<file path="src/rtl/rsa_two_power_mod.sv">
// Montgomery pre-stage: computes 2^(2*MOD_WIDTH) mod N by bit-serial double-and-reduce
// and hands base, msg, key and modulus to the exponentiator as one output beat.
module rsa_two_power_mod #(
    parameter int MOD_WIDTH = 256
) (
    input  logic                 clk,
    input  logic                 rst,
    input  logic                 i_valid,
    output logic                 i_ready,
    input  logic [MOD_WIDTH-1:0] i_msg,
    input  logic [MOD_WIDTH-1:0] i_key,
    input  logic [MOD_WIDTH-1:0] i_modulus,
    output logic                 o_valid,
    input  logic                 o_ready,
    output logic [MOD_WIDTH-1:0] o_base,
    output logic [MOD_WIDTH-1:0] o_msg,
    output logic [MOD_WIDTH-1:0] o_key,
    output logic [MOD_WIDTH-1:0] o_modulus
);

    localparam int CNT_W = $clog2(2 * MOD_WIDTH);
    localparam logic [CNT_W-1:0] LAST_STEP = CNT_W'(2 * MOD_WIDTH - 1);

    typedef enum logic [1:0] {
        IDLE,
        LOOP,
        DONE
    } state_t;

    state_t               state;
    logic [MOD_WIDTH-1:0] r;
    logic [CNT_W-1:0]     cnt;
    logic [MOD_WIDTH:0]   t;
    logic [MOD_WIDTH-1:0] r_next;

    assign i_ready = (state == IDLE);
    assign o_valid = (state == DONE);

    // Compare runs on the full MOD_WIDTH+1 bit doubled value; since r < N, one subtract suffices.
    always_comb begin
        t      = {r, 1'b0};
        r_next = t[MOD_WIDTH-1:0];
        if (o_modulus == '0) begin
            r_next = '0;
        end else if (t >= {1'b0, o_modulus}) begin
            r_next = MOD_WIDTH'(t - {1'b0, o_modulus});
        end
    end

    always_ff @(posedge clk) begin
        if (rst) begin
            state     <= IDLE;
            r         <= '0;
            cnt       <= '0;
            o_base    <= '0;
            o_msg     <= '0;
            o_key     <= '0;
            o_modulus <= '0;
        end else begin
            case (state)
                IDLE: begin
                    if (i_valid) begin
                        o_msg     <= i_msg;
                        o_key     <= i_key;
                        o_modulus <= i_modulus;
                        r         <= (i_modulus < MOD_WIDTH'(2)) ? '0 : MOD_WIDTH'(1);
                        cnt       <= '0;
                        state     <= LOOP;
                    end
                end
                LOOP: begin
                    r   <= r_next;
                    cnt <= cnt + 1'b1;
                    if (cnt == LAST_STEP) begin
                        o_base <= r_next;
                        state  <= DONE;
                    end
                end
                DONE: begin
                    if (o_ready) begin
                        state <= IDLE;
                    end
                end
                default: state <= IDLE;
            endcase
        end
    end

endmodule

</file>
<file path="config.mk">
export PLATFORM = ihp-sg13g2
export DESIGN_NAME = rsa_two_power_mod
export DESIGN_NICKNAME = d
export VERILOG_FILES = /design/src/rtl/rsa_two_power_mod.sv
export SDC_FILE = /design/constraint.sdc
export NUM_CORES = 2
export LEC_CHECK = 0
export BUFFER_PORTS_ARGS = -buffer_cell sg13g2_buf_2
export CAP_MARGIN = 25
export CORE_AREA = 18 18 598 601
export DETAILED_ROUTE_END_ITERATION = 16
export DIE_AREA = 0 0 616 619
export PLACE_DENSITY = 0.67
export SLEW_MARGIN = 30
export SYNTH_ARGS = -nofsm -noshare
export SYNTH_HDL_FRONTEND = slang
export SYNTH_SLANG_ARGS = --single-unit
export TNS_END_PERCENT = 5
</file>
<file path="constraint.sdc">
create_clock -name clk -period 3.4 [get_ports clk]
set_input_delay 0 -clock clk [delete_from_list [all_inputs] [get_ports clk]]
set_output_delay 0 -clock clk [all_outputs]
set_load 0.005 [all_outputs]
</file>
# After elaboration in Yosys (flattened, before gate mapping)
# Cells that the tools add are included.
# Widths: inputs -> output; s select.
dict set report totals {
  mem_bits_rw 0
  output_inout_bits 1026
  latch_bits 0
  mem_count 0
  reg_bits 1291
  rom_bits 0
  word_cells 35
  in_bits 772
}
dict set report classes {
  eq_ne 6
  shift 0
  n_mul 0
  order_cmp 2
  muxes 11
  n_bitwise 0
  addsub 2
  n_div 0
  n_reduce_logical 7
}
# op count
set op_table {}
lappend op_table {{$mux 256} 3}
lappend op_table {{$pmux 256 s2} 1}
lappend op_table {{$ge 257x256->1} 1}
lappend op_table {{$logic_not 256->1} 1}
lappend op_table {{$lt 256x2->1 const B} 1}
lappend op_table {{$sub 256x256->256} 1}
lappend op_table {{$pmux 9 s2} 1}
lappend op_table {{$add 9x1->9 const B} 1}
lappend op_table {{$eq 9x9->1 const B} 1}
lappend op_table {{$mux 9} 1}
lappend op_table {{$mux 2} 3}
lappend op_table {{$pmux 2 s3} 1}
lappend op_table {{$reduce_and 2->1} 3}
lappend op_table {{$ne 2x2->1 const B} 2}
lappend op_table {{$reduce_and 3->1} 1}
lappend op_table {{$eq 2x1->1 const B} 1}
lappend op_table {{$eq 2x2->1 const B} 1}
lappend op_table {{$logic_not 2->1} 1}
lappend op_table {{$ne 2x1->1 const B} 1}
lappend op_table {{$reduce_bool 2->1} 1}
lappend op_table {{$mux 1} 1}

# Longest topological paths before layout
dict set report logic_depth {
  depth_word 4
  ltp_mapped 26
  ltp_nobuf 17
}

# Worst setup path after synthesis
# OpenSTA, ideal clock, no wires.
dict set report synth_path {
  path_type {reg-to-reg}
  start {register o_modulus[33]}
  end {register o_base[255]}
  synth_period_minus_slack_ps 2755
  path_buffers 7
  path_stages_with_launch 25
  slack_ps 645
  t_arrival_ps 2630
  setup_time_ps 126
  required_ps 3274
  cell_sequence {dfrbpq_1 -> buf_4 -> xor2_1 -> buf_1 -> nor4_1 -> nand4_1 -> nor3_2 -> a22oi_1 -> nand4_1 -> buf_8 -> nand3_1 -> a21o_1 -> buf_4 -> o21ai_1 -> buf_2 -> a221oi_1 -> buf_4 -> o21ai_1 -> buf_4 -> a21oi_2 -> or4_1 -> and3_1 -> o21ai_1 -> xor2_1 -> o21ai_1}
}
dict set report synth_between {
  elab_chain_cells 3
  elab_cells_between_ends 5
  classes_between {add/sub (1); order compare (1); mux (2); reduce/logical (1)}
}
# element line
set synth_lines {}
lappend synth_lines {{start, declared} 18} ;# output logic [MOD_WIDTH-1:0] o_modulus
lappend synth_lines {{start signal, assigned} 65} ;# o_modulus <= i_modulus;
lappend synth_lines {{$sub 256x256->256 or $ge 257x256->1 (tied branches)} {46, 45}}
lappend synth_lines {{$mux 256} 45} ;# end else if (t >= {1'b0, o_modulus}) begin
lappend synth_lines {{$mux 256 (*)} 43} ;# if (o_modulus == '0) begin
lappend synth_lines {{end signal, assigned} 75} ;# o_base <= r_next;
lappend synth_lines {{end, declared} 15} ;# output logic [MOD_WIDTH-1:0] o_base,
# Every way passes the cells marked *; elsewhere a longest branch is shown, timed or not.
# A chain may end at the register's enable or synchronous reset.

# Final worst setup path
dict set report layout_path {
  start {register o_modulus[21]}
  end {register r[207]}
}
dict set report layout_between {
  elab_chain_cells 4
  elab_cells_between_ends 6
  classes_between {add/sub (1); order compare (1); mux (3); reduce/logical (1)}
}
# element line
set layout_lines {}
lappend layout_lines {{$sub 256x256->256 or $ge 257x256->1 (tied branches)} {46, 45}}
lappend layout_lines {{$mux 256} 45}
lappend layout_lines {{$mux 256 (*)} 43}
lappend layout_lines {{$pmux 256 s2 (*)} 60} ;# case (state)
lappend layout_lines {{end signal, assigned} 66} ;# r <= (i_modulus < MOD_WIDTH'(2)) ? '0 : MOD_WIDTH'(1);
lappend layout_lines {{end signal, assigned} 72} ;# r <= r_next;
lappend layout_lines {{end, declared} 31} ;# logic [MOD_WIDTH-1:0] r;
# Marks and branches as above.

==> run_results.csv <==
group,metric,value,unit
outcome,status,"finished with violations",
outcome,violations,"fanout limit",
sta,layout_min_cycle_time,3372,ps
global_route,grt_overflow,0,
routing,wl,624100,µm
logic_synthesis,synth.avg_cell_area,13.60,µm²
routing,drc,0,
routing,vias,101400,
global_route,grt_usage,20.05,%
floorplanning,initial_core_util,44.32,%
clocking,cts_sinks,1291,
clocking,root_buffer,"buf_16",
layout,syn_to_final_growth,39.84,%
sta,worst_slew_pin_slew,1001,ps
clocking,numCtsBuffers,211,
logic_synthesis,ys_seq_elements,1291,
global_route,grt_pass1_wl,849300,µm
setup_path,crit_buf_inv,7,
clocking,clk_latency,470,ps
clocking,cts_tree,"built",
global_route,antenna_found_initial,13,
sta,clock_skew,20.16,ps
sta,fmax,0.2966,GHz
logic_synthesis,synthTopCellsByArea,"dfrbpq_1 43%, nand2_1 11%, a21oi_1 8.2%, buf_1 5.2%, o21ai_1 4.6%",
global_route,grt_start_max_net_pins,17,
floorplanning,die_w,616,µm
placement,hpwl,481700,µm
sta,setup_viol,0,
routing,wl_metal2,269100,µm
setup_path,worstPathRequired,3710,ps
logic_synthesis,synthCells,10920,
layout,finish.net_count,16350,
sta,hold_viol_final,0,
routing,via_per_inst,6.507,
sta,drv_fanout,1,
setup_path,crit_fanout,5,
setup_path,cpMaxStageDelayCell,"a21o_2",
setup_path,path_cells,"xor2_1, nor4_2, nand4_1, buf_2, nor3_2, a22oi_1, nand4_1, buf_4, nand3_1, a21o_2, o21ai_1, buf_4, a221oi_1, o21ai_1, buf_2, buf_2, a21o_1, buf_1, xnor2_1, nand2_1, xor2_1, buf_2, o21ai_1",
floorplanning,die-area,381300,µm²
logic_synthesis,yosys.area.top_type,"dfrbpq_1",
job,maxCapViolCount,0,
routing,drt_iter0_markers,10790,
layout,fin_util,61.97,%
floorplanning,coreArea,335100,µm²
logic_synthesis,ys_seq_area_share,42.59,%
worst_hold_path,hold_class,"in2reg",
clocking,clkTransAtPathRegs,30,ps
sta,fin_crit_sh,99.17,%
pwr,power_density,475.4,nW/µm²
clocking,cts_htree_levels,5,
placement,gp_congestion,0.7368,
floorplanning,taps,0,
sta,slew_viol_final,0,
setup_path,setup.worst_path.class,"reg2reg",
routing,ant_nets,0,
setup_path,cp_common_cell,"buf_2",
logic_synthesis,yosys_warnings,1,
setup_path,path_delay_family,"compound AO/OA/AOI/OAI gates",
sta,finalSetupTns,0,ps
setup_path,cp.arrival,3680,ps
sta,max_slew_margin,60.09,%
setup_path,r2r_setup_slack,30,ps
logic_synthesis,yosysTopAreaCellShare,42.59,%
floorplanning,io_pins,1798,
routing,wire_per_inst,40.07,µm
sta,whs,142.8,ps
setup_path,critPathCaptureType,"register",
clocking,clk_path_buf_depth,4,
routing,dr.pass1.iters,6,
global_route,grt_pass1_vias,94940,
setup_path,cp_slowest_stage_delay,240,ps
logic_synthesis,syn-cell-area,148500,µm²
pwr,peakVddDrop,43750,µV
floorplanning,row_count,153,
floorplanning,die_h,619,µm
routing,wl_metal4,89030,µm
placement,io_buffers,1797,
sta,rsz0062_at_grt,"true",
layout,layout-drive-gt1-share,15.79,%
logic_synthesis,ys_types,35,
setup_path,start_kind,"register",
routing,wl_metal3,260200,µm
pwr,p_leak,9589,nW
timing repair:
| item | CTS | global route |
|---|---|---|
| pin swaps | 17 | 146 |
| gates resized for setup | 34 | 180 |
| endpoints found under the setup margin | 486 | 494 |
| hold buffers | 1368 | 1 |
| endpoints found under the hold margin | 796 | 1 |
| setup buffers | 16 | 133 |
metal layers:
metal	vias up	part of all wire [%]	global-route usage, %
Metal2	48440	43	45.43
Metal4	531	14	6.060
Metal3	7615	42	30.35
Metal5	-	0.93	0.3316
Metal1	44780	-	-
report_power, final:
group,switching (mW),internal (mW)
combinational,36.3,22.9
clock,5.11,9.17
sequential,1.92,23.4
layout make-up:
class                   count  area (µm²)
clock buffers             214        9707
flip-flops and latches   1291       63350
multi-input cells        7977       73470
diodes                      1       5.443
fillers                 16730      127400
repair buffers           4555       50400
tie cells                1291        9370
inverters                 248        1352
final timing paths:
path | startpoint | endpoint | depth (start not counted)
setup / recovery | o_modulus[21] | r[207] | 23
hold / removal | i_modulus[230] | o_modulus[230] | 4
setup reg to reg | o_modulus[21] | r[207] | 23
hold reg to reg | o_base[123] | o_base[123] | 2
metrics by stage:
step / instance area, µm² / cells / power (mW) / worst slack, ps
after floorplan: 157800 / 12210 / 62.11 / 644.9
after global placement: 173400 / 13840 / 79.10 / -339.6
after detailed placement: 173400 / 13840 / 79.52 / -443.1
after CTS: 205800 / 15440 / 95.11 / -19.02
after global routing: 207600 / 15580 / 103.6 / -212.5
final: 207600 / 15580 / 98.71 / 28.35
state kept, by name (all words and copies together) (netlist names):
| name | flops |
|---|---|
| cnt | 9 |
| o_base | 256 |
| o_key | 256 |
| o_modulus | 256 |
| o_msg | 256 |
| r | 256 |
| state | 2 |
synth_stat cells, drive strengths merged:
master     n
nand3b    24
nand3    114
nand2   2310
a21o      97
nand2b   433
and2     111
a21oi   1354
nor4     228
a221oi    99
dfrbpq  1291
nor3     145
xnor2    440
inv      248
and3      39
or4       21
o21ai    756
nor2     825
or2       77
xor2     176
tiehi      1
and4      35
mux2       3
or3       33
nor2b    366
a22oi    154
buf     1399
nand4    137
cells in the final DEF (no fill, tap or decap), types with 33 or more instances in the layout:
cell type | netlist | final
buf_8 | 5 | 45
a221oi_1 | 99 | 99
inv_1 | 248 | 247
buf_4 | 50 | 60
nand2b_1 | 433 | 425
dlygate4sd3_1 | 0 | 1369
buf_1 | 1061 | 1135
nor4_1 | 213 | 184
or3_1 | 33 | 33
or2_1 | 77 | 77
and2_1 | 111 | 110
o21ai_1 | 756 | 756
a22oi_1 | 154 | 154
nor4_2 | 15 | 44
and3_1 | 39 | 38
nor3_1 | 142 | 130
tiehi | 1 | 1291
a21o_1 | 97 | 95
nor2_1 | 823 | 809
nor2b_1 | 366 | 357
dfrbpq_2 | 0 | 58
xor2_1 | 176 | 176
buf_2 | 283 | 1940
nand3_1 | 114 | 114
nand2_1 | 2309 | 2305
nand4_1 | 137 | 137
a21oi_1 | 1348 | 1323
xnor2_1 | 440 | 440
buf_16 | 0 | 220
dfrbpq_1 | 1291 | 1233
tightest hold or removal path: cells and delay by family:
family / cells / cell delay, ps
and+or+nand+nor: 1 / 40
buffers and inverters: 2 / 460
AOI/OAI and AO/OA: 1 / 50
kinds of logic after synthesis:
logic type / share of synthesized area (%)
compound gates: 15.84
xor+xnor: 6.022
buf+inv: 8.393
flops: 42.59
mux: 0.03666
other cells: 0.004888
simple gates: 27.11
Power figures use the tool's default switching activity.
